The PDK used here is IHP SG13G2 with a modified .lib file: the timing, capacitance and power values were changed, while the .lef, .gds and wire RC files are unchanged. All results below are for the modified .lib, and differ from what the original PDK gives.

<file path="src/rtl/ssp_pkg.sv">
// Shared definitions for the SSP serialiser/deserialiser: FSM state encodings
// and the legal frame-width range.
package ssp_pkg;

    localparam int DATA_W_MIN = 4;
    localparam int DATA_W_MAX = 16;
    localparam int CNT_W      = 5;

    typedef enum logic [1:0] {
        TX_IDLE  = 2'd0,
        TX_SYNC  = 2'd1,
        TX_SHIFT = 2'd2,
        TX_END   = 2'd3
    } tx_state_e;

    typedef enum logic {
        RX_IDLE  = 1'b0,
        RX_SHIFT = 1'b1
    } rx_state_e;

endpackage

</file>
<file path="src/rtl/ssp_sync2.sv">
// Two-flop synchroniser for a single asynchronous input, clears to 0 on reset.
module ssp_sync2 (
    input  logic clk_i,
    input  logic rst_ni,
    input  logic d_i,
    output logic q_o
);

    logic meta_q;
    logic sync_q;

    always_ff @(posedge clk_i or negedge rst_ni) begin
        if (!rst_ni) begin
            meta_q <= 1'b0;
            sync_q <= 1'b0;
        end else begin
            meta_q <= d_i;
            sync_q <= meta_q;
        end
    end

    assign q_o = sync_q;

endmodule

</file>
<file path="src/rtl/ssp_serdes.sv">
// SSP-style serial transmitter/receiver with a pclk-derived SSPCLKOUT.
// Define SSP_LOOPBACK_EN to add a loopback input that feeds RX from the TX side.
module ssp_serdes
    import ssp_pkg::*;
#(
    parameter int DATA_W = 8,
    parameter int DIV_W  = 8
) (
    input  logic              pclk,
    input  logic              pclear_b,
    input  logic [DIV_W-1:0]  clk_div,
    input  logic [DATA_W-1:0] tx_data,
    input  logic              tx_valid,
    output logic              tx_ready,
    output logic              tx_done,
    output logic              SSPCLKOUT,
    output logic              SSPFSSOUT,
    output logic              SSPTXD,
    output logic              SSPOE_B,
    input  logic              SSPCLKIN,
    input  logic              SSPFSSIN,
    input  logic              SSPRXD,
`ifdef SSP_LOOPBACK_EN
    input  logic              loopback,
`endif
    output logic [DATA_W-1:0] rx_data,
    output logic              rx_valid,
    input  logic              rx_ready,
    output logic              rx_overrun
);

    localparam logic [CNT_W-1:0] LAST_BIT = CNT_W'(DATA_W - 1);

    tx_state_e          tx_state_q, tx_state_d;
    logic [DATA_W-1:0]  tx_sh_q, tx_sh_d;
    logic [CNT_W-1:0]   tx_cnt_q, tx_cnt_d;
    logic [DIV_W-1:0]   div_q, div_d;
    logic [DIV_W-1:0]   div_cnt_q, div_cnt_d;
    logic               sclk_q, sclk_d;
    logic               fss_q, fss_d;
    logic               txd_q, txd_d;
    logic               oe_b_q, oe_b_d;
    logic               tx_done_q, tx_done_d;
    logic               div_wrap;
    logic               tx_edge;

    rx_state_e          rx_state_q, rx_state_d;
    logic [DATA_W-1:0]  rx_sh_q, rx_sh_d;
    logic [CNT_W-1:0]   rx_cnt_q, rx_cnt_d;
    logic [DATA_W-1:0]  rx_data_q, rx_data_d;
    logic               rx_valid_q, rx_valid_d;
    logic               rx_ovr_q, rx_ovr_d;
    logic               clk_prev_q;
    logic               word_done;
    logic               rx_edge;

    logic               clk_src, fss_src, rxd_src;
    logic               clk_s, fss_s, rxd_s;

    // The divider free-runs; the counter compares with >= so a smaller divide
    // value latched while idle never strands it above the wrap point.
    assign div_wrap = (div_cnt_q >= div_q);
    assign tx_edge  = div_wrap && !sclk_q;

    always_comb begin
        sclk_d    = sclk_q;
        div_cnt_d = div_cnt_q + 1'b1;
        if (div_wrap) begin
            div_cnt_d = '0;
            sclk_d    = ~sclk_q;
        end
    end

    // SYNC drives FSS with the MSB pre-presented; SHIFT then emits all DATA_W
    // bits so a falling-edge receiver sees FSS one period ahead of the data.
    always_comb begin
        tx_state_d = tx_state_q;
        tx_sh_d    = tx_sh_q;
        tx_cnt_d   = tx_cnt_q;
        div_d      = div_q;
        fss_d      = fss_q;
        txd_d      = txd_q;
        oe_b_d     = oe_b_q;
        tx_done_d  = 1'b0;
        case (tx_state_q)
            TX_IDLE: begin
                div_d = clk_div;
                if (tx_valid) begin
                    tx_sh_d    = tx_data;
                    tx_state_d = TX_SYNC;
                end
            end
            TX_SYNC: begin
                if (tx_edge) begin
                    oe_b_d     = 1'b0;
                    fss_d      = 1'b1;
                    txd_d      = tx_sh_q[DATA_W-1];
                    tx_cnt_d   = '0;
                    tx_state_d = TX_SHIFT;
                end
            end
            TX_SHIFT: begin
                if (tx_edge) begin
                    fss_d    = 1'b0;
                    txd_d    = tx_sh_q[DATA_W-1];
                    tx_sh_d  = {tx_sh_q[DATA_W-2:0], 1'b0};
                    tx_cnt_d = tx_cnt_q + 1'b1;
                    if (tx_cnt_q == LAST_BIT) begin
                        tx_state_d = TX_END;
                    end
                end
            end
            TX_END: begin
                if (tx_edge) begin
                    oe_b_d     = 1'b1;
                    txd_d      = 1'b0;
                    tx_done_d  = 1'b1;
                    tx_state_d = TX_IDLE;
                end
            end
            default: tx_state_d = TX_IDLE;
        endcase
    end

`ifdef SSP_LOOPBACK_EN
    assign clk_src = loopback ? sclk_q : SSPCLKIN;
    assign fss_src = loopback ? fss_q  : SSPFSSIN;
    assign rxd_src = loopback ? txd_q  : SSPRXD;
`else
    assign clk_src = SSPCLKIN;
    assign fss_src = SSPFSSIN;
    assign rxd_src = SSPRXD;
`endif

    ssp_sync2 u_sync_clk (.clk_i(pclk), .rst_ni(pclear_b), .d_i(clk_src), .q_o(clk_s));
    ssp_sync2 u_sync_fss (.clk_i(pclk), .rst_ni(pclear_b), .d_i(fss_src), .q_o(fss_s));
    ssp_sync2 u_sync_rxd (.clk_i(pclk), .rst_ni(pclear_b), .d_i(rxd_src), .q_o(rxd_s));

    assign rx_edge = clk_prev_q && !clk_s;

    // A new word wins over the consumer's pop; overrun only when nobody took it.
    always_comb begin
        rx_state_d = rx_state_q;
        rx_sh_d    = rx_sh_q;
        rx_cnt_d   = rx_cnt_q;
        word_done  = 1'b0;
        case (rx_state_q)
            RX_IDLE: begin
                if (rx_edge && fss_s) begin
                    rx_state_d = RX_SHIFT;
                    rx_cnt_d   = '0;
                    rx_sh_d    = '0;
                end
            end
            RX_SHIFT: begin
                if (rx_edge) begin
                    if (fss_s) begin
                        rx_cnt_d = '0;
                        rx_sh_d  = '0;
                    end else begin
                        rx_sh_d  = {rx_sh_q[DATA_W-2:0], rxd_s};
                        rx_cnt_d = rx_cnt_q + 1'b1;
                        if (rx_cnt_q == LAST_BIT) begin
                            word_done  = 1'b1;
                            rx_state_d = RX_IDLE;
                        end
                    end
                end
            end
            default: rx_state_d = RX_IDLE;
        endcase

        rx_data_d  = rx_data_q;
        rx_valid_d = rx_valid_q;
        rx_ovr_d   = rx_ovr_q;
        if (word_done) begin
            rx_data_d  = rx_sh_d;
            rx_valid_d = 1'b1;
            if (rx_valid_q && !rx_ready) begin
                rx_ovr_d = 1'b1;
            end
        end else if (rx_valid_q && rx_ready) begin
            rx_valid_d = 1'b0;
        end
    end

    always_ff @(posedge pclk or negedge pclear_b) begin
        if (!pclear_b) begin
            tx_state_q <= TX_IDLE;
            tx_sh_q    <= '0;
            tx_cnt_q   <= '0;
            div_q      <= '0;
            div_cnt_q  <= '0;
            sclk_q     <= 1'b0;
            fss_q      <= 1'b0;
            txd_q      <= 1'b0;
            oe_b_q     <= 1'b1;
            tx_done_q  <= 1'b0;
            rx_state_q <= RX_IDLE;
            rx_sh_q    <= '0;
            rx_cnt_q   <= '0;
            rx_data_q  <= '0;
            rx_valid_q <= 1'b0;
            rx_ovr_q   <= 1'b0;
            clk_prev_q <= 1'b0;
        end else begin
            tx_state_q <= tx_state_d;
            tx_sh_q    <= tx_sh_d;
            tx_cnt_q   <= tx_cnt_d;
            div_q      <= div_d;
            div_cnt_q  <= div_cnt_d;
            sclk_q     <= sclk_d;
            fss_q      <= fss_d;
            txd_q      <= txd_d;
            oe_b_q     <= oe_b_d;
            tx_done_q  <= tx_done_d;
            rx_state_q <= rx_state_d;
            rx_sh_q    <= rx_sh_d;
            rx_cnt_q   <= rx_cnt_d;
            rx_data_q  <= rx_data_d;
            rx_valid_q <= rx_valid_d;
            rx_ovr_q   <= rx_ovr_d;
            clk_prev_q <= clk_s;
        end
    end

    assign tx_ready   = (tx_state_q == TX_IDLE);
    assign tx_done    = tx_done_q;
    assign SSPCLKOUT  = sclk_q;
    assign SSPFSSOUT  = fss_q;
    assign SSPTXD     = txd_q;
    assign SSPOE_B    = oe_b_q;
    assign rx_data    = rx_data_q;
    assign rx_valid   = rx_valid_q;
    assign rx_overrun = rx_ovr_q;

endmodule

</file>
<file path="config.mk">
export PLATFORM = ihp-sg13g2
export DESIGN_NAME = ssp_serdes
export DESIGN_NICKNAME = d
export VERILOG_FILES = /design/src/rtl/ssp_pkg.sv /design/src/rtl/ssp_sync2.sv /design/src/rtl/ssp_serdes.sv
export SDC_FILE = /design/constraint.sdc
export NUM_CORES = 1
export LEC_CHECK = 0
export ABC_AREA = 1
export BUFFER_PORTS_ARGS = -buffer_cell sg13g2_buf_4
export CAP_MARGIN = 25
export CORE_MARGIN = 22
export CORE_UTILIZATION = 35
export CTS_CLUSTER_SIZE = 7
export DETAILED_ROUTE_END_ITERATION = 10
export LIB_FILES = /design/modified/sg13g2_stdcell_typ_1p20V_25C.lib
export PLACE_DENSITY_LB_ADDON = 0.2
export SLEW_MARGIN = 20
export SYNTH_ARGS = -nofsm -noshare
export SYNTH_HDL_FRONTEND = slang
export SYNTH_SLANG_ARGS = --single-unit
</file>
<file path="constraint.sdc">
create_clock -name pclk -period 2 [get_ports pclk]
set_input_delay 0.3 -clock pclk [delete_from_list [all_inputs] [get_ports pclk]]
set_output_delay 0.3 -clock pclk [all_outputs]
set_load 0.05 [all_outputs]
</file>
<file path="ihp-sg13g2_excerpts/config.mk">
# From ihp-sg13g2/config.mk (excerpt)
# A value set with ?= is a default, which the design's own settings replace.
export DONT_USE_CELLS += \
sg13g2_lgcp_1 \
sg13g2_sighold \
sg13g2_slgcp_1 \
sg13g2_dfrbp_2
export IO_PLACER_V ?= Metal2
export IO_PLACER_H ?= Metal3
export MIN_ROUTING_LAYER    ?= Metal2
export MAX_ROUTING_LAYER    ?= Metal5
</file>
<file path="ihp-sg13g2_excerpts/tech.lef">
# From ihp-sg13g2/lef/sg13g2_tech.lef (excerpt)
LAYER Metal1
  TYPE ROUTING ;
  DIRECTION HORIZONTAL ;
  PITCH 0.42 ;
  WIDTH 0.16 ;
END Metal1
LAYER Metal2
  TYPE ROUTING ;
  DIRECTION VERTICAL ;
  PITCH 0.48 ;
  WIDTH 0.20 ;
END Metal2
LAYER Metal3
  TYPE ROUTING ;
  DIRECTION HORIZONTAL ;
  PITCH 0.42 ;
  WIDTH 0.20 ;
END Metal3
LAYER Metal4
  TYPE ROUTING ;
  DIRECTION VERTICAL ;
  PITCH 0.48 ;
  WIDTH 0.20 ;
END Metal4
LAYER Metal5
  TYPE ROUTING ;
  DIRECTION HORIZONTAL ;
  PITCH 0.42 ;
  WIDTH 0.20 ;
END Metal5
# From ihp-sg13g2/lef/sg13g2_stdcell.lef (excerpt)
SITE CoreSite
  CLASS CORE ;
  SIZE 0.48 BY 3.78 ;
END CoreSite
</file>
<file path="ihp-sg13g2_excerpts/setRC.tcl">
# From ihp-sg13g2/setRC.tcl (excerpt)
# Resistance in kohm and capacitance in pF, per um of wire. Final timing uses extracted values instead.
set_layer_rc -layer Metal2 -resistance 2.53519E-03 -capacitance 1.69121E-04
set_layer_rc -layer Metal3 -resistance 1.54329E-03 -capacitance 1.82832E-04
set_layer_rc -layer Metal4 -resistance 6.31424E-04 -capacitance 1.66454E-04
set_layer_rc -layer Metal5 -resistance 6.84051E-04 -capacitance 8.57431E-05
set_wire_rc -signal -resistance 2.07259E-03 -capacitance 1.73072E-04
set_wire_rc -clock -resistance 2.48603E-03 -capacitance 1.44812E-04
</file>
<file path="ihp-sg13g2_excerpts/modified/cells.lib">
/* modified .lib: these are not the original PDK's values */
/* An excerpt, not the whole library; the values are the modified ones that the flow read. Cells:
   for some kinds of gate, the type with the most instances after synthesis (run 1). Some cells of
   the worst setup path after synthesis (run 1) are included. Delay tables are given for some arcs
   of that path, cut to the rows and columns near its slews and loads. Of an arc's conditions, only
   those that set its delay on the path are kept. The other tables are samples, cut to their first
   index points. Other cells, attributes and tables are omitted. */
/* /design/modified/sg13g2_stdcell_typ_1p20V_25C.lib (modified) */
library (sg13g2_stdcell_typ_1p20V_25C) {
  delay_model : table_lookup;
  capacitive_load_unit (1,pf);
  leakage_power_unit : "1pW";
  time_unit : "1ns";
  voltage_unit : "1V";
  nom_voltage : 1.2;
  power_lut_template (POWER_7x7ds1) {
    variable_1 : input_transition_time;
    variable_2 : total_output_net_capacitance;
  }
  lu_table_template (TIMING_DELAY_7x7ds1) {
    variable_1 : input_net_transition;
    variable_2 : total_output_net_capacitance;
  }
  power_lut_template (passive_POWER_7x1ds1) {
    variable_1 : input_transition_time;
  }
  cell (sg13g2_a21oi_1) {
    area : 9.072;
    cell_leakage_power : 112.187;
    pin (Y) {
      direction : "output";
      function : "!((A1*A2)+B1)";
      timing () {
        related_pin : "A1";
        timing_sense : negative_unate;
        timing_type : combinational;
        cell_rise (TIMING_DELAY_7x7ds1) {
          index_1 ("0.0186, 0.0966");
          index_2 ("0.001, 0.0234, 0.039");
          values ( \
            "0.0473793, 0.18049, 0.271423", \
            "0.0733743, 0.213274, 0.304635" \
          );
        }
      }
    }
    pin (A1) {
      direction : "input";
      capacitance : 0.00316462;
      rise_capacitance : 0.00313522;
      fall_capacitance : 0.00319402;
    }
    pin (A2) {
      direction : "input";
      capacitance : 0.00320196;
      rise_capacitance : 0.00325061;
      fall_capacitance : 0.00315332;
    }
    pin (B1) {
      direction : "input";
      capacitance : 0.0030222;
      rise_capacitance : 0.00309624;
      fall_capacitance : 0.00294818;
    }
  }
  cell (sg13g2_buf_1) {
    area : 7.2576;
    cell_leakage_power : 114.73;
    pin (X) {
      direction : "output";
      function : "A";
      timing () {
        related_pin : "A";
        timing_sense : positive_unate;
        timing_type : combinational;
        cell_rise (TIMING_DELAY_7x7ds1) {
          index_1 ("0.0186, 0.0966, 0.174");
          index_2 ("0.001, 0.0234, 0.039");
          values ( \
            "0.0427428, 0.0991709, 0.136646", \
            "0.0713579, 0.128336, 0.165872", \
            "0.0892577, 0.14687, 0.184335" \
          );
        }
      }
    }
    pin (A) {
      direction : "input";
      capacitance : 0.00289714;
      rise_capacitance : 0.00293469;
      fall_capacitance : 0.00285958;
    }
  }
  cell (sg13g2_dfrbpq_1) {
    area : 48.9888;
    cell_leakage_power : 592.199;
    pin (Q) {
      direction : "output";
      function : "IQ";
      timing () {
        related_pin : "CLK";
        timing_sense : non_unate;
        timing_type : rising_edge;
        cell_rise (TIMING_DELAY_7x7ds1) {
          index_1 ("0.0186, 0.0966");
          index_2 ("0.001, 0.0234, 0.039");
          values ( \
            "0.214147, 0.303532, 0.362875", \
            "0.26562, 0.355792, 0.415294" \
          );
        }
      }
    }
    pin (CLK) {
      direction : "input";
      capacitance : 0.00329592;
      rise_capacitance : 0.00353353;
      fall_capacitance : 0.00301871;
      internal_power () {
        rise_power (passive_POWER_7x1ds1) {
          index_1 ("0.0186, 0.0966, 0.174");
          values ( \
            "0.0112677, 0.0108737, 0.0109006" \
          );
        }
      }
    }
    pin (D) {
      direction : "input";
      capacitance : 0.00168935;
      rise_capacitance : 0.00167734;
      fall_capacitance : 0.00170137;
    }
    pin (RESET_B) {
      direction : "input";
      capacitance : 0.00605313;
      rise_capacitance : 0.00606494;
      fall_capacitance : 0.00604327;
    }
    ff (IQ,IQN) {
      clear : "RESET_B'";
      clocked_on : "CLK";
      next_state : "D";
    }
  }
  cell (sg13g2_inv_1) {
    area : 5.4432;
    cell_leakage_power : 71.1936;
    pin (Y) {
      direction : "output";
      function : "!(A)";
      timing () {
        related_pin : "A";
        timing_sense : negative_unate;
        timing_type : combinational;
        cell_rise (TIMING_DELAY_7x7ds1) {
          index_1 ("0.0186, 0.0966");
          index_2 ("0.001, 0.0234, 0.039");
          values ( \
            "0.0178913, 0.0738603, 0.111479", \
            "0.0346551, 0.11082, 0.149938" \
          );
        }
      }
    }
    pin (A) {
      direction : "input";
      capacitance : 0.00355564;
      rise_capacitance : 0.00361981;
      fall_capacitance : 0.00349148;
    }
  }
  cell (sg13g2_mux2_1) {
    area : 18.144;
    cell_leakage_power : 330.094;
    pin (X) {
      direction : "output";
      function : "(!S*A0)+(S*A1)";
      timing () {
        related_pin : "S";
        timing_sense : negative_unate;
        timing_type : combinational;
        when : "(A0 * !A1)";
        cell_fall (TIMING_DELAY_7x7ds1) {
          index_1 ("0.174, 0.3294");
          index_2 ("0.001, 0.0234");
          values ( \
            "0.237717, 0.318758", \
            "0.275252, 0.356408" \
          );
        }
      }
    }
    pin (A0) {
      direction : "input";
      capacitance : 0.00308641;
      rise_capacitance : 0.00313354;
      fall_capacitance : 0.00303927;
    }
    pin (A1) {
      direction : "input";
      capacitance : 0.00320192;
      rise_capacitance : 0.00324886;
      fall_capacitance : 0.00315498;
    }
    pin (S) {
      direction : "input";
      capacitance : 0.00560584;
      rise_capacitance : 0.00565721;
      fall_capacitance : 0.00555447;
    }
  }
  cell (sg13g2_nand2_1) {
    area : 7.2576;
    cell_leakage_power : 95.0574;
    pin (Y) {
      direction : "output";
      function : "!(A*B)";
      internal_power () {
        related_pin : "B";
        rise_power (POWER_7x7ds1) {
          index_1 ("0.0186, 0.0966");
          index_2 ("0.001, 0.0234, 0.039");
          values ( \
            "0.0013427, 0.00144426, 0.00142727", \
            "0.0012377, 0.00135056, 0.00135414" \
          );
        }
      }
    }
    pin (A) {
      direction : "input";
      capacitance : 0.00337654;
      rise_capacitance : 0.00342534;
      fall_capacitance : 0.00332774;
    }
    pin (B) {
      direction : "input";
      capacitance : 0.0034844;
      rise_capacitance : 0.00362236;
      fall_capacitance : 0.00334643;
    }
  }
  cell (sg13g2_nand4_1) {
    area : 10.8864;
    pin (Y) {
      direction : "output";
      function : "!(A*B*C*D)";
      timing () {
        related_pin : "C";
        timing_sense : negative_unate;
        timing_type : combinational;
        cell_fall (TIMING_DELAY_7x7ds1) {
          index_1 ("0.0186, 0.0966, 0.174");
          index_2 ("0.001, 0.0234");
          values ( \
            "0.0950276, 0.308537", \
            "0.125808, 0.344522", \
            "0.147316, 0.375804" \
          );
        }
      }
    }
    pin (A) {
      direction : "input";
      capacitance : 0.00335911;
      rise_capacitance : 0.00339589;
      fall_capacitance : 0.00332231;
    }
    pin (B) {
      direction : "input";
      capacitance : 0.0035221;
      rise_capacitance : 0.00363517;
      fall_capacitance : 0.00340902;
    }
    pin (C) {
      direction : "input";
      capacitance : 0.00354401;
      rise_capacitance : 0.00367195;
      fall_capacitance : 0.00341607;
    }
    pin (D) {
      direction : "input";
      capacitance : 0.00350923;
      rise_capacitance : 0.00365189;
      fall_capacitance : 0.00336658;
    }
  }
  cell (sg13g2_nor2_1) {
    area : 7.2576;
    cell_leakage_power : 113.605;
    pin (Y) {
      direction : "output";
      function : "!(A+B)";
    }
    pin (A) {
      direction : "input";
      capacitance : 0.003588;
      rise_capacitance : 0.00355437;
      fall_capacitance : 0.00362163;
    }
    pin (B) {
      direction : "input";
      capacitance : 0.00344449;
      rise_capacitance : 0.00353147;
      fall_capacitance : 0.0033575;
    }
  }
  cell (sg13g2_nor2_2) {
    area : 10.8864;
    pin (Y) {
      direction : "output";
      function : "!(A+B)";
      timing () {
        related_pin : "B";
        timing_sense : negative_unate;
        timing_type : combinational;
        cell_rise (TIMING_DELAY_7x7ds1) {
          index_1 ("0.174, 0.3294");
          index_2 ("0.039, 0.0648");
          values ( \
            "0.246413, 0.336178", \
            "0.309357, 0.410954" \
          );
        }
      }
    }
    pin (A) {
      direction : "input";
      capacitance : 0.00684792;
      rise_capacitance : 0.00679397;
      fall_capacitance : 0.00690187;
    }
    pin (B) {
      direction : "input";
      capacitance : 0.0066131;
      rise_capacitance : 0.00678632;
      fall_capacitance : 0.00643986;
    }
  }
  cell (sg13g2_nor2b_2) {
    area : 12.7008;
    pin (Y) {
      direction : "output";
      function : "!(A+!B_N)";
      timing () {
        related_pin : "B_N";
        timing_sense : positive_unate;
        timing_type : combinational;
        cell_rise (TIMING_DELAY_7x7ds1) {
          index_1 ("0.0186, 0.0966");
          index_2 ("0.001, 0.0468, 0.078");
          values ( \
            "0.0911265, 0.248219, 0.352385", \
            "0.135237, 0.292467, 0.396964" \
          );
        }
      }
    }
    pin (A) {
      direction : "input";
      capacitance : 0.00669255;
      rise_capacitance : 0.00687702;
      fall_capacitance : 0.00650809;
    }
    pin (B_N) {
      direction : "input";
      capacitance : 0.00316295;
      rise_capacitance : 0.00321552;
      fall_capacitance : 0.00311039;
    }
  }
  cell (sg13g2_o21ai_1) {
    area : 9.072;
    cell_leakage_power : 120.308;
    pin (Y) {
      direction : "output";
      function : "!((A1+A2)*B1)";
      timing () {
        related_pin : "A1";
        timing_sense : negative_unate;
        timing_type : combinational;
        cell_rise (TIMING_DELAY_7x7ds1) {
          index_1 ("0.0186, 0.0966");
          index_2 ("0.001, 0.0234");
          values ( \
            "0.0588205, 0.196792", \
            "0.0839065, 0.225308" \
          );
        }
      }
      internal_power () {
        related_pin : "B1";
        rise_power (POWER_7x7ds1) {
          index_1 ("0.0186, 0.0966, 0.174");
          index_2 ("0.001, 0.0234");
          values ( \
            "0.00146722, 0.00191215", \
            "0.00133435, 0.00170767", \
            "0.00146281, 0.00158234" \
          );
        }
      }
    }
    pin (A1) {
      direction : "input";
      capacitance : 0.00367499;
      rise_capacitance : 0.00377596;
      fall_capacitance : 0.00357402;
    }
    pin (A2) {
      direction : "input";
      capacitance : 0.00364125;
      rise_capacitance : 0.00384502;
      fall_capacitance : 0.00343749;
    }
    pin (B1) {
      direction : "input";
      capacitance : 0.0034985;
      rise_capacitance : 0.00359659;
      fall_capacitance : 0.00340041;
    }
  }
  cell (sg13g2_xnor2_1) {
    area : 14.5152;
    cell_leakage_power : 192.819;
    pin (Y) {
      direction : "output";
      function : "!(A^B)";
      timing () {
        related_pin : "A";
        timing_sense : non_unate;
        timing_type : combinational;
        cell_rise (TIMING_DELAY_7x7ds1) {
          index_1 ("0.0186, 0.0966, 0.174");
          index_2 ("0.001, 0.0234");
          values ( \
            "0.0636434, 0.218106", \
            "0.0958672, 0.255742", \
            "0.115885, 0.288249" \
          );
        }
      }
    }
    pin (A) {
      direction : "input";
      capacitance : 0.00635262;
      rise_capacitance : 0.00639013;
      fall_capacitance : 0.00631512;
    }
    pin (B) {
      direction : "input";
      capacitance : 0.00574979;
      rise_capacitance : 0.00577386;
      fall_capacitance : 0.00572572;
    }
  }
}
</file>
(results with the modified .lib)
### Yosys cells after proc, flatten, opt, wreduce, memory -nomap -nowiden

Index checks and enable logic that the tools add are counted.

* flip-flop bits (word level): 67
* input port bits: 23
* output and inout bits: 16
* word-level logic and storage cells: 104

* mux-type cells: 40
* equality and inequality tests: 13
* reductions and logical operators: 22
* bitwise logic cells: 2
* $lt $le $gt $ge: 1
* $add $sub $neg: 3

Operators by type and width (count)
* $mux W8: 6
* $pmux W8 S2: 2
* $mux W5: 5
* $pmux W5 S2: 2
* $mux W1: 15
* $ne A2 B2 Y1 const B: 6
* $reduce_and A3 Y1: 4
* $add A5 B1 Y5 const B: 2
* $eq A5 B3 Y1 const B: 2
* $mux W2: 5
* $reduce_bool A2 Y1: 5
* $add A8 B1 Y8 const B: 1
* $ge A8 B8 Y1: 1
* $pmux W1 S2: 4
* $pmux W2 S4: 1
* $logic_and A1 B1 Y1: 5
* $reduce_and A5 Y1: 1
* $eq A2 B2 Y1 const B: 2
* $ne A2 B1 Y1 const B: 2
* $reduce_and A2 Y1: 2
* $logic_not A1 Y1: 3
* $eq A2 B1 Y1 const B: 1
* $logic_not A2 Y1: 1
* $not A1 Y1: 2
* $reduce_or A2 Y1: 1

### Longest topological paths before layout

Gate-level depths: netlist (run 1).

* depth after elaboration: 6
* depth in mapped cells: 12
* depth with buffers taken out: 12

### Hierarchy

Synthesis (run 1) repeated with hierarchy kept, for this count alone.

* cells, all modules: 290
* area total of the unflattened synthesis: 5339.6 um^2

By module, submodules not included
* ssp_serdes: times used 1, seq. area each 2988.3 um^2, cells each 284, area an instance 5045.7 um^2
* ssp_sync2: times used 3, seq. area each 98.0 um^2, cells each 2, area an instance 98.0 um^2

### Worst setup path after synthesis (run 1)

OpenSTA, ideal clock, no wires.

* path type: register -> register
* start point: register clk_prev_q
* end point: register rx_data_q[0], in the netlist rx_data[0]
* path slack: 0.633 ns
* data required time: 1.825 ns
* data arrival time: 1.192 ns
* library setup time: 0.175 ns
* cell stages (with the launch flop): 5
* clock period less this slack: 1.367 ns
* buffers on the path: 0
* path through: dfrbpq_1 -> nor2b_2 -> nand4_1 -> nor2_2 -> mux2_1

* cells in the longest elaborated chain, start to end: 4
* elaborated cells on any way between the ends: 7
* those cells by class: mux (5); reduce/logical (2)

Ends and longest elaborated chain
* start, declared: RTL line ssp_serdes.sv:53 `logic clk_prev_q;`
* start signal, assigned: RTL line ssp_serdes.sv:223 `clk_prev_q <= clk_s;`
* $logic_and A1 B1 Y1 (*): RTL line ssp_serdes.sv:139 `assign rx_edge = clk_prev_q && !clk_s;`
* $logic_and A1 B1 Y1: RTL line ssp_serdes.sv:149 `if (rx_edge && fss_s) begin`
* $mux W8: RTL line ssp_serdes.sv:149
* $pmux W8 S2: RTL line ssp_serdes.sv:147 `case (rx_state_q)`
* end signal, assigned: RTL line ssp_serdes.sv:220 `rx_data_q <= rx_data_d;`
* end, declared: RTL line ssp_serdes.sv:50 `logic [DATA_W-1:0] rx_data_q, rx_data_d;`

Mark *: on every way between the ends. The rest lies on a longest branch, timed or not.
A chain may end at the register's enable or synchronous reset.

### Worst setup path after layout (run 1)

* start point: register div_cnt_q[0]
* end point: register tx_cnt_q[3]

* cells in the longest elaborated chain, start to end: 4
* elaborated cells on any way between the ends: 5
* those cells by class: order compare (1); eq/ne (2); reduce/logical (2)

Ends and longest elaborated chain
* start, declared: RTL line ssp_serdes.sv:38 `logic [DIV_W-1:0] div_cnt_q, div_cnt_d;`
* start signal, assigned: RTL line ssp_serdes.sv:211 `div_cnt_q <= div_cnt_d;`
* $ge A8 B8 Y1 (*): RTL line ssp_serdes.sv:62 `assign div_wrap = (div_cnt_q >= div_q);`
* $logic_and A1 B1 Y1 (*): RTL line ssp_serdes.sv:63 `assign tx_edge = div_wrap && !sclk_q;`
* $ne A2 B2 Y1 (no line)
* $reduce_and A3 Y1 (no line) (*)
* end signal, assigned: RTL line ssp_serdes.sv:209 `tx_cnt_q <= tx_cnt_d;`
* end, declared: RTL line ssp_serdes.sv:36 `logic [CNT_W-1:0] tx_cnt_q, tx_cnt_d;`

Marked as above.

### The excerpt's cells in the synthesized netlist (run 1)

Cells by type
* dfrbpq_1: count 67, total area 3282.2 um^2
* inv_1: count 46, total area 250.4 um^2
* nand2_1: count 38, total area 275.8 um^2
* o21ai_1: count 37, total area 335.7 um^2
* nor2_1: count 33, total area 239.5 um^2
* mux2_1: count 15, total area 272.2 um^2
* a21oi_1: count 8, total area 72.6 um^2
* xnor2_1: count 5, total area 72.6 um^2
* nor2_2: count 5, total area 54.4 um^2
* buf_1: count 5, total area 36.3 um^2
* nor2b_2: count 1, total area 12.7 um^2
* nand4_1: count 1, total area 10.9 um^2
* other types (12): count 38, total area 380.8 um^2
* all cells: count 299, total area 5296.0 um^2

### Slew, load and delay along the worst setup path after synthesis (run 1)

OpenSTA, ideal clock, no wires.

* path type: register -> register
* launch clock arrival: 0.0000 ns

Arcs
* dfrbpq_1: arc CLK -> Q, transitions rise -> rise, slew at the input 0.0000 ns, load 0.0032 pF, arc delay 0.2107 ns
* nor2b_2: arc B_N -> Y, transitions rise -> rise, slew at the input 0.0352 ns, load 0.0276 pF, arc delay 0.1916 ns
* nand4_1: arc C -> Y, transitions rise -> fall, slew at the input 0.1535 ns, load 0.0098 pF, arc delay 0.2308 ns
* nor2_2: arc B -> Y, transitions fall -> rise, slew at the input 0.1811 ns, load 0.0515 pF, arc delay 0.2930 ns
* mux2_1: arc S -> X, transitions rise -> fall, slew at the input 0.2789 ns, load 0.0017 pF, arc delay 0.2656 ns

* data arrival time: 1.1917 ns
* data required time: 1.8247 ns
* path slack: 0.6329 ns

(results with the modified .lib)
==> results of run 1 <==
-- metal layers --
layer,share of wire (%),wire [um],vias to the layer above,GRT usage [%]
Metal5,0,0,-,0
Metal3,48,4060,10,7.70
Metal4,0.47,40,0,0
Metal1,-,-,1184,-
Metal2,52,4420,922,10.5
-- cell usage in the layout, fill, tap and decap left out, types with 14 or more instances in the layout --
| cell | Yosys | routed |
|---|---|---|
| nand2_1 | 38 | 38 |
| buf_1 | 5 | 23 |
| inv_1 | 46 | 59 |
| dfrbpq_1 | 67 | 67 |
| buf_8 | 0 | 16 |
| nor2_1 | 33 | 33 |
| buf_4 | 0 | 39 |
| o21ai_1 | 37 | 37 |
| mux2_1 | 15 | 15 |
| nand3_1 | 14 | 14 |
-- registers in the layout, summed over array words and instances, names as in the netlist --
signal,count
tx_done,1
u_sync_clk.meta_q,1
rx_valid,1
div_q,8
SSPCLKOUT,1
rx_overrun,1
div_cnt_q,8
u_sync_rxd.meta_q,1
rx_cnt_q,5
rx_state_q,1
clk_prev_q,1
SSPOE_B,1
u_sync_rxd.q_o,1
tx_state_q,2
SSPFSSOUT,1
rx_sh_q,8
SSPTXD,1
u_sync_fss.meta_q,1
u_sync_fss.q_o,1
rx_data,8
tx_cnt_q,5
tx_sh_q,8
u_sync_clk.q_o,1
-- worst paths after layout --
check / startpoint / endpoint / slack (ns)
max in group asynchronous: pclear_b / rx_cnt_q[0] / 1.23
worst min-delay path: SSPRXD / u_sync_rxd.meta_q / 0.08
worst min register to register: u_sync_clk.meta_q / u_sync_clk.q_o / 0.27
worst max-delay path: div_cnt_q[0] / tx_cnt_q[3] / 0.26
min in group asynchronous: pclear_b / tx_sh_q[2] / 0.23
worst max register to register: div_cnt_q[0] / tx_cnt_q[3] / 0.26
-- per-stage QoR --
step | setup slack, ns | instances
after global placement | 0.291 | 354
after detailed placement | 0.259 | 354
final | 0.260 | 384
after global routing | 0.0393 | 384
after CTS | 0.256 | 384
after floorplan | 0.633 | 299
-- Yosys cell counts --
master	number
dfrbpq_1	67
inv_1	46
nand2_1	38
o21ai_1	37
nor2_1	33
mux2_1	15
nand3_1	14
a21oi_1	8
nor3_1	8
a22oi_1	6
buf_1	5
nor2_2	5
xnor2_1	5
nand2_2	2
a21o_1	1
a21oi_2	1
a221oi_1	1
buf_2	1
nand2b_1	1
nand4_1	1
nor2b_1	1
nor2b_2	1
nor4_1	1
xor2_1	1
-- kinds of logic after synthesis --
| kind of cell | Yosys count | synth area share [%] |
|---|---|---|
| simple gates | 105 | 15.9 |
| flops | 67 | 62.0 |
| compound gates | 54 | 9.73 |
| buf+inv | 52 | 5.58 |
| mux | 15 | 5.14 |
| xor+xnor | 6 | 1.64 |
-- power by group through the flow --
stage / clock (mW) / sequential (mW) / combinational, mW
2_1_floorplan: 0 / 2.49 / 0.492
3_3_place_gp: 0 / 2.47 / 0.763
3_5_place_dp: 0 / 2.47 / 0.773
4_1_cts: 1.10 / 2.46 / 0.776
5_1_grt: 1.16 / 2.48 / 0.865
6_report: 1.08 / 2.45 / 0.764
-- critical path, stage by stage, from the launching register on --
cell	delay, ns
dfrbpq_1	0.29
nor2_1	0.08
nor2_1	0.09
o21ai_1	0.07
a21oi_1	0.08
o21ai_1	0.07
a21oi_2	0.16
nand2_2	0.19
nor2b_1	0.17
buf_1	0.20
nand2_1	0.10
o21ai_1	0.05
-- area by class of cell --
| type | count | area share, % |
|---|---|---|
| clock buffer | 17 | 6.09 |
| clock inverter | 13 | 1.10 |
| inverter | 46 | 3.89 |
| multi-input combinational | 180 | 26.7 |
| sequential | 67 | 51.0 |
| timing repair buffer | 61 | 11.2 |
==> Implementation_results.wiki, run 1 <==
{| class="wikitable"
! Metric !! Value
|-
| Run status || complete, but fails checks
|-
| Failing checks || fanout limit
|-
| Clock period minus worst slack || about 1.7 ns
|-
| Fin Setup TNS || 0 ns
|-
| Worst supply voltage drop on vdd || roughly 8.5 mV
|-
| Vias per Instance || 5.51
|-
| Final Power || 4.29 mW
|-
| Antenna cells || 0
|-
| Internal power component || 3.23 mW
|-
| Final instance area || ~6400 um2
|-
| First-pass GRT wire length || 13,900 um
|-
| Post-synthesis instance area || between 5000 and 6000 um2
|-
| Min Hold Slack || 0.0791 ns
|-
| Required time of the critical path || 2.13 ns
|-
| Number of nets with antenna violations after routing || 0
|-
| Max-cap violations || 0
|-
| Area fraction of the dominant cell type after synthesis || 62.0%
|-
| Cell at the root of the clock tree || buf_4
|-
| Static Leakage || 901 nW
|-
| Post-CTS Repair Setup Buffers || 0
|-
| Fraction of final layout cells sized beyond drive strength 1 || between 15 and 20%
|-
| Reg2Reg Depth || 11
|-
| Hold path depth || 1
|-
| Proportion of synthesized chip area in sequential cells || 62.0%
|-
| Hold-fix buffers at CTS || 0
|-
| Post-Place Cell Area || between 5000 and 6000 um2
|-
| Initial antenna violation count || 0
|-
| Total count of hold-check failures in the final report || 0
|-
| Number of instances in the synthesized netlist || between 200 and 300
|-
| Nature of the critical path endpoint || register
|-
| Max-fanout violation count || 1
|-
| Number of nets produced by synthesis || 322
|-
| Total Nets Final || 396
|-
| Clk network pwr share || 25.1%
|-
| Die ar. || 27,900 um2
|-
| Half-perimeter wire length after detailed placement || ~6400 um
|-
| Total area of multi-input combinational cells || 1720 um2
|-
| Worst min path class || input port to register
|-
| Pins Over Slew Limit || 0
|-
| Core Area || 14,900 um2
|-
| Setup violators final || 0
|-
| Filler Cell Count || 907
|-
| Total overflow reported by the global router || 0
|-
| TritonCTS clock tree || done
|-
| Count of input and output buffers || 38
|-
| I/O pin count || 39
|-
| Overall via count from detail_route || 2,116
|-
| # resized after CTS || 0
|-
| Num CTS Buffers || 17
|-
| Starting Density || 35.6%
|-
| Htree depth || 4
|-
| Sinks on Clock Net || 67
|-
| Clock buffer depth || 2
|-
| Worst slew pin tran || 0.408 ns
|-
| Clock transition at the register clock pins on the worst setup and hold paths after CTS || 0.03 ns
|-
| Std-Cell Rows || 32
|-
| Period utilization || 87.0%
|-
| Startpoint-to-endpoint class of the critical path || register to register
|-
| Unrepaired setup endpoints after global routing || false
|-
| Cell types occupying the most area after synthesis || dfrbpq_1 (62%), o21ai_1 (6.3%), nand2_1 (5.2%)
|-
| Residual DRC count || 0
|-
| Die extent in x || 167 um
|-
| Routed wirelength normalized by instance count || 22.2 um
|-
| Combinational group share of total power || 17.8%
|-
| Highest clock rate || 575 MHz
|-
| Growth of design area from synthesis to finish || 21.4%
|-
| Gp weighted congestion || approximately 0.50
|-
| Switching power share of the total || 24.8%
|-
| Violation count after the first detailed-route iteration || 88
|-
| Total power divided by cell area || 668 nW/um2
|-
| Maximum number of pins on one net before global-route repair || 17
|-
| Worst Path Max Fanout || 8
|-
| Cell type contributing the most total cell area after synthesis || dfrbpq_1
|-
| Height of the chip || 167 um
|-
| Net switching power of the design || 1.06 mW
|-
| Number of iterations in the first detailed-routing pass || 4
|-
| Clock insertion delay at the later pin of the skew report || 0.31 ns
|-
| Number of synthesized register bits || 67
|-
| Arrival time at the worst endpoint || roughly 1.9 ns
|-
| Sequential share of power || 57.1%
|-
| DRT Wirelength || around 8500 um
|-
| Vias in the first global route || between 2,000 and 2,500
|-
| Startpoint kind of the worst setup timing path || register
|-
| Yosys warnings || 1
|-
| Post-synthesis average cell area || 17.7 um2
|-
| Tightest slew margin relative to the limit || between 80% and 90%
|-
| Layout Utilization || 43.3%
|-
| Register area || 3280 um2
|-
| TAP cells || 0
|-
| Synth unique cells || 24
|-
| Skew final || around 0.0033 ns
|-
| Total Routing Usage GR || 4.47%
|}
No activity file was read; power rests on OpenSTA's default activity.
==> run 2, diff against run 1 <==
--- a/config.mk
+++ b/config.mk
@@ -14,6 +14,7 @@
 export DETAILED_ROUTE_END_ITERATION = 10
 export LIB_FILES = /design/modified/sg13g2_stdcell_typ_1p20V_25C.lib
 export PLACE_DENSITY_LB_ADDON = 0.2
+export RECOVER_POWER = 100
 export SLEW_MARGIN = 20
 export SYNTH_ARGS = -nofsm -noshare
 export SYNTH_HDL_FRONTEND = slang
(results with the modified .lib)
==> Implementation_results.wiki, run 2 (synthesis gave the netlist of run 1 again) <==
{| class="wikitable"
! Metric !! Value
|-
| I/O pin count || 39
|-
| Cell family contributing the most delay on the critical path || simple AND/OR/NAND/NOR gates
|-
| Filler Cell Count || 921
|-
| Maximum number of pins on one net before global-route repair || 17
|-
| Worst min path class || input port to register
|-
| Worst Path Max Fanout || 8
|-
| Gp weighted congestion || approximately 0.50
|-
| Required time of the critical path || approximately 2.1 ns
|-
| Vias per Instance || 5.47
|-
| Total Nets Final || approximately 400
|-
| Cell count along the critical path || 11
|-
| Antenna cells || 0
|-
| Static Leakage || 910 nW
|-
| Commonest non-fill, non-tap cells in the layout || dfrbpq_1 (67), inv_1 (59), buf_1 (40)
|-
| Most frequent standard cell in the layout excluding fill and tap cells || dfrbpq_1
|-
| Vias in the first global route || 2,273
|-
| Final Non-Filler Cells || 384
|-
| Number of nets with antenna violations after routing || 0
|-
| Cell count after placement || 354
|-
| DRT Wirelength || 8530 um
|-
| Highest clock rate || 578 MHz
|-
| Unrepaired setup endpoints after global routing || false
|-
| Period utilization || 86.5%
|-
| Min-delay src || clk_div[2]
|-
| Setup violators final || 0
|-
| Crit-path most repeated cell || o21ai_1
|-
| Max-fanout violation count || 1
|-
| Combinational group share of total power || 17.0%
|-
| Run status || complete, but fails checks
|-
| Cell at the root of the clock tree || buf_4
|-
| Half-perimeter wire length after detailed placement || 6370 um
|-
| Growth of design area from synthesis to finish || 18.7%
|-
| Worst supply voltage drop on vdd || 7.52 mV
|-
| Clk network pwr share || 25.3%
|-
| End point of the critical path || tx_cnt_q[3]
|-
| Core Area || 14,900 um2
|-
| # resized after CTS || 0
|-
| R2r endpoint || tx_cnt_q[3]
|-
| Max-cap violations || 0
|-
| Std-Cell Rows || 32
|-
| Clock buffer depth || 2
|-
| Initial antenna violation count || 0
|-
| Skew final || 0.00328 ns
|-
| Internal power component || 3.19 mW
|-
| Largest stage delay on the critical path || about 0.29 ns
|-
| Tightest slew margin relative to the limit || 83.0%
|-
| Clock transition at the register clock pins on the worst setup and hold paths after CTS || 0.03 ns
|-
| Total Routing Usage GR || 4.47%
|-
| Pins Over Slew Limit || 0
|-
| Num CTS Buffers || 17
|-
| Htree depth || 4
|-
| Startpoint of the most critical setup path || div_cnt_q[0]
|-
| Height of the chip || around 170 um
|-
| Count of input and output buffers || 38
|-
| Hold-fix buffers at CTS || 0
|-
| Total overflow reported by the global router || 0
|-
| Total power divided by cell area || 675 nW/um2
|-
| First-pass GRT wire length || 13,900 um
|-
| Slack of the worst reg-to-reg path || 0.27 ns
|-
| Overall via count from detail_route || ~2,100
|-
| Startpoint kind of the worst setup timing path || register
|-
| R2R Path Start || div_cnt_q[0]
|-
| TAP cells || 0
|-
| Routed wirelength normalized by instance count || 22.2 um
|-
| Highest-delay cell along the critical path || dfrbpq_1
|-
| Violation count after the first detailed-route iteration || 88
|-
| Starting Density || 35.6%
|-
| Nature of the critical path endpoint || register
|-
| Reg2Reg Depth || 11
|-
| Total count of hold-check failures in the final report || 0
|-
| Number of iterations in the first detailed-routing pass || 4
|-
| Clock insertion delay at the later pin of the skew report || 0.31 ns
|-
| Worst slew pin tran || 0.427 ns
|-
| Sinks on Clock Net || between 60 and 70
|-
| Sequential share of power || between 50% and 60%
|-
| Residual DRC count || 0
|-
| Post-CTS Repair Setup Buffers || 0
|-
| Die ar. || around 28,000 um2
|-
| Clock period minus worst slack || 1.73 ns
|-
| Total area of multi-input combinational cells || 1700 um2
|-
| Net switching power of the design || 1.05 mW
|-
| Die extent in x || 167 um
|-
| Fraction of final layout cells sized beyond drive strength 1 || 9.90%
|-
| Arrival time at the worst endpoint || about 1.9 ns
|-
| TritonCTS clock tree || done
|-
| Failing checks || fanout limit
|-
| Startpoint-to-endpoint class of the critical path || register to register
|-
| Cells traversed along the worst timing path || nor2_1, nor2_1, o21ai_1, a21oi_1, o21ai_1, a21oi_2, nand2_2, nor2b_1, buf_1, nand2_1, o21ai_1
|-
| Switching power share of the total || around 25%
|-
| Fin Setup TNS || 0 ns
|-
| Register area || 3280 um2
|-
| Buffers plus inverters on the worst setup path || 1
|}
[run 2: cell count changes in the layout (fill, tap and decap cells not counted)]
cell | before | now
buf_4 | 39 | 19
nor2_2 | 5 | 1
nor2b_2 | 1 | 0
nand2_1 | 38 | 39
dlygate4sd2_1 | 0 | 3
buf_1 | 23 | 40
nand2_2 | 2 | 1
nor2b_1 | 1 | 2
nor2_1 | 33 | 37
[run 2: how the worst min path moves through the flow]
stage                     slack (ns)                 to  depth (start not counted)
after detailed placement        0.26     u_sync_clk.q_o                          0
final                           0.16           div_q[2]                          3
after global placement          0.26     u_sync_clk.q_o                          0
after global routing            0.13           div_q[3]                          3
after floorplan                 0.26     u_sync_clk.q_o                          0
after CTS                       0.07  u_sync_fss.meta_q                          1
[run 2: stage by stage]
stage	setup WS [ns]	hold slack (ns)	instance area (um2)	util [%]	total power, mW
global route	0.0532	0.131	6290	42.3	4.46
floorplan	0.633	0.255	5300	-	2.99
CTS	0.256	0.0656	6430	43.3	4.34
global placement	0.291	0.258	5970	40.2	3.24
finish	0.271	0.161	6290	42.3	4.25
detailed placement	0.259	0.256	5970	40.2	3.24
[run 2: routing by layer]
layer	vias to the layer above	global-route usage, %	wire (um)
Metal1	1184	-	-
Metal3	6	7.70	4080
Metal5	-	0	0
Metal2	911	10.5	4420
Metal4	0	0	36
[run 2: power by group through the flow]
stage | clock [mW] | sequential (mW) | combinational (mW)
after floorplan | 0 | 2.49 | 0.492
after global placement | 0 | 2.47 | 0.763
after detailed placement | 0 | 2.47 | 0.773
after CTS | 1.10 | 2.46 | 0.776
after global routing | 1.16 | 2.48 | 0.823
final | 1.07 | 2.45 | 0.722
[run 2: worst register-to-register path, stage delays in order, from the launching register on]
cell and delay (ns):
dfrbpq_1 0.29, nor2_1 0.08, nor2_1 0.09, o21ai_1 0.07
a21oi_1 0.08, o21ai_1 0.07, a21oi_2 0.16, nand2_2 0.18
nor2b_1 0.18, buf_1 0.20, nand2_1 0.10, o21ai_1 0.05
[run 2: layout make-up]
class                           count  share of cell area (%)
Clock inverter                     13                    1.13
Multi-Input combinational cell    180                    27.0
Inverter                           46                    3.98
Sequential cell                    67                    52.2
Clock buffer                       17                    6.23
Timing Repair Buffer               61                    9.47
==> run 3, diff against run 2 <==
==> constraint.sdc (replaced) <==
create_clock -name pclk -period 1.8 [get_ports pclk]
set_input_delay 0.27 -clock pclk [delete_from_list [all_inputs] [get_ports pclk]]
set_output_delay 0.27 -clock pclk [all_outputs]
set_load 0.02 [all_outputs]
(results with the modified .lib)
==> Implementation_results.wiki, run 3 (synthesis gave the netlist of run 1 again) <==
{| class="wikitable"
! Metric !! Value
|-
| Run status || complete, but fails checks
|-
| Failing checks || fanout limit
|-
| Clk network pwr share || 25.5%
|-
| Hold-fix buffers at CTS || 0
|-
| # resized after CTS || 0
|-
| Vias per Instance || approximately 5.6
|-
| Post-Place Cell Area || ~6000 um2
|-
| Die extent in x || about 170 um
|-
| Max-cap violations || 0
|-
| Total overflow reported by the global router || 0
|-
| Total Routing Usage GR || approximately 4.5%
|-
| Filler Cell Count || 939
|-
| Final Power || approximately 4.7 mW
|-
| Total Nets Final || 396
|-
| Combinational group share of total power || 16.2%
|-
| I/O pin count || 39
|-
| Worst min path class || input port to register
|-
| Clock buffer depth || 2
|-
| DRT Wirelength || 8500 um
|-
| Post-CTS Repair Setup Buffers || 0
|-
| Fraction of final layout cells sized beyond drive strength 1 || 10.7%
|-
| Initial antenna violation count || 0
|-
| Clock period minus worst slack || 1.63 ns
|-
| Final instance area || about 6300 um2
|-
| Worst slew pin tran || 0.399 ns
|-
| Commonest non-fill, non-tap cells in the layout || dfrbpq_1 (67), inv_1 (59), buf_1 (39)
|-
| Starting Density || about 36%
|-
| Clock transition at the register clock pins on the worst setup and hold paths after CTS || 0.03 ns
|-
| Total area of multi-input combinational cells || 1700 um2
|-
| Arrival time at the worst endpoint || 1.76 ns
|-
| TritonCTS clock tree || done
|-
| Number of iterations in the first detailed-routing pass || 4
|-
| Fin Setup TNS || 0 ns
|-
| Max-fanout violation count || 1
|-
| Maximum number of pins on one net before global-route repair || 17
|-
| Die ar. || 27,900 um2
|-
| Total power divided by cell area || 741 nW/um2
|-
| Total count of hold-check failures in the final report || 0
|-
| Vias in the first global route || 2,364
|-
| Number of nets with antenna violations after routing || 0
|-
| Worst Path Max Fanout || 8
|-
| Most frequent standard cell in the layout excluding fill and tap cells || dfrbpq_1
|-
| Min Hold Slack || approximately 0.13 ns
|-
| Layout Utilization || a little over two fifths
|-
| Period utilization || 90.5%
|-
| Sinks on Clock Net || 67
|-
| Highest clock rate || a little over 600 MHz
|-
| Violation count after the first detailed-route iteration || ~110
|-
| Startpoint kind of the worst setup timing path || register
|-
| Switching power share of the total || 23.8%
|-
| Required time of the critical path || 1.93 ns
|-
| Setup violators final || 0
|-
| Cell count after placement || approximately 350
|-
| Residual DRC count || 0
|-
| Half-perimeter wire length after detailed placement || ~6400 um
|-
| Nature of the critical path endpoint || register
|-
| TAP cells || 0
|-
| Core Area || approximately 15,000 um2
|-
| Sequential share of power || 58.3%
|-
| Tightest slew margin relative to the limit || 84.1%
|-
| Gp weighted congestion || 0.499
|-
| Skew final || 0.00406 ns
|-
| Count of input and output buffers || 38
|-
| Routed wirelength normalized by instance count || 22.1 um
|-
| Clock insertion delay at the later pin of the skew report || ~0.31 ns
|-
| Unrepaired setup endpoints after global routing || false
|-
| Cell at the root of the clock tree || buf_4
|-
| Net switching power of the design || 1.11 mW
|-
| Register area || 3280 um2
|-
| Final Non-Filler Cells || 384
|-
| First-pass GRT wire length || 14,200 um
|-
| Antenna cells || 0
|-
| Slack of the critical path || 0.170 ns
|-
| Htree depth || 4
|-
| Static Leakage || roughly 900 nW
|-
| Internal power component || 3.55 mW
|-
| Num CTS Buffers || 17
|-
| Std-Cell Rows || 32
|-
| Startpoint-to-endpoint class of the critical path || register to register
|-
| Dpl ws || ~0.18 ns
|-
| Worst supply voltage drop on vdd || 10.2 mV
|-
| Growth of design area from synthesis to finish || 18.9%
|-
| Pins Over Slew Limit || 0
|-
| Overall via count from detail_route || 2,139
|-
| Height of the chip || 167 um
|}
-- run 3: power by group through the flow --
stage	combinational, mW	sequential, mW	clock [mW]
floorplan	0.528	2.73	0
global placement	0.803	2.74	0
detailed placement	0.811	2.74	0
CTS	0.814	2.73	1.22
global route	0.873	2.76	1.29
finish	0.756	2.72	1.19
-- run 3: per-layer routing --
layer | vias up | wire (um) | share of wire [%] | track usage (%)
Metal5 | - | 11 | 0.13 | 0
Metal3 | 21 | 3990 | 47 | 7.70
Metal1 | 1182 | - | - | -
Metal2 | 930 | 4440 | 52 | 10.6
Metal4 | 6 | 58 | 0.68 | 0
-- run 3: cell type report --
type | instances | area share, %
multi-input combinational | 180 | 27.1
sequential | 67 | 52.1
clock buffer | 17 | 6.22
timing repair buffer | 61 | 9.48
inverter | 46 | 3.98
clock inverter | 13 | 1.12
-- run 3: worst max-delay path, cell delays in order (launching register included) --
cell and delay [ns]:
dfrbpq_1 0.29, nand2_1 0.11, nand2_1 0.07, o21ai_1 0.07, a21oi_1 0.08, o21ai_1 0.07
a21oi_2 0.10, nand2_2 0.14, nor2b_1 0.18, buf_1 0.19, nand2_1 0.10, o21ai_1 0.05
-- run 3: worst paths after layout --
kind	slack (ns)	end	depth (start not counted)	startpoint
max	0.17	tx_cnt_q[3]	11	div_cnt_q[1]
min	0.13	div_q[1]	3	clk_div[1]
max reg2reg	0.17	tx_cnt_q[3]	11	div_cnt_q[1]
min reg2reg	0.27	u_sync_fss.q_o	0	u_sync_fss.meta_q
max in group asynchronous	0.99	rx_data[7]	3	pclear_b
min in group asynchronous	0.34	tx_sh_q[3]	1	pclear_b
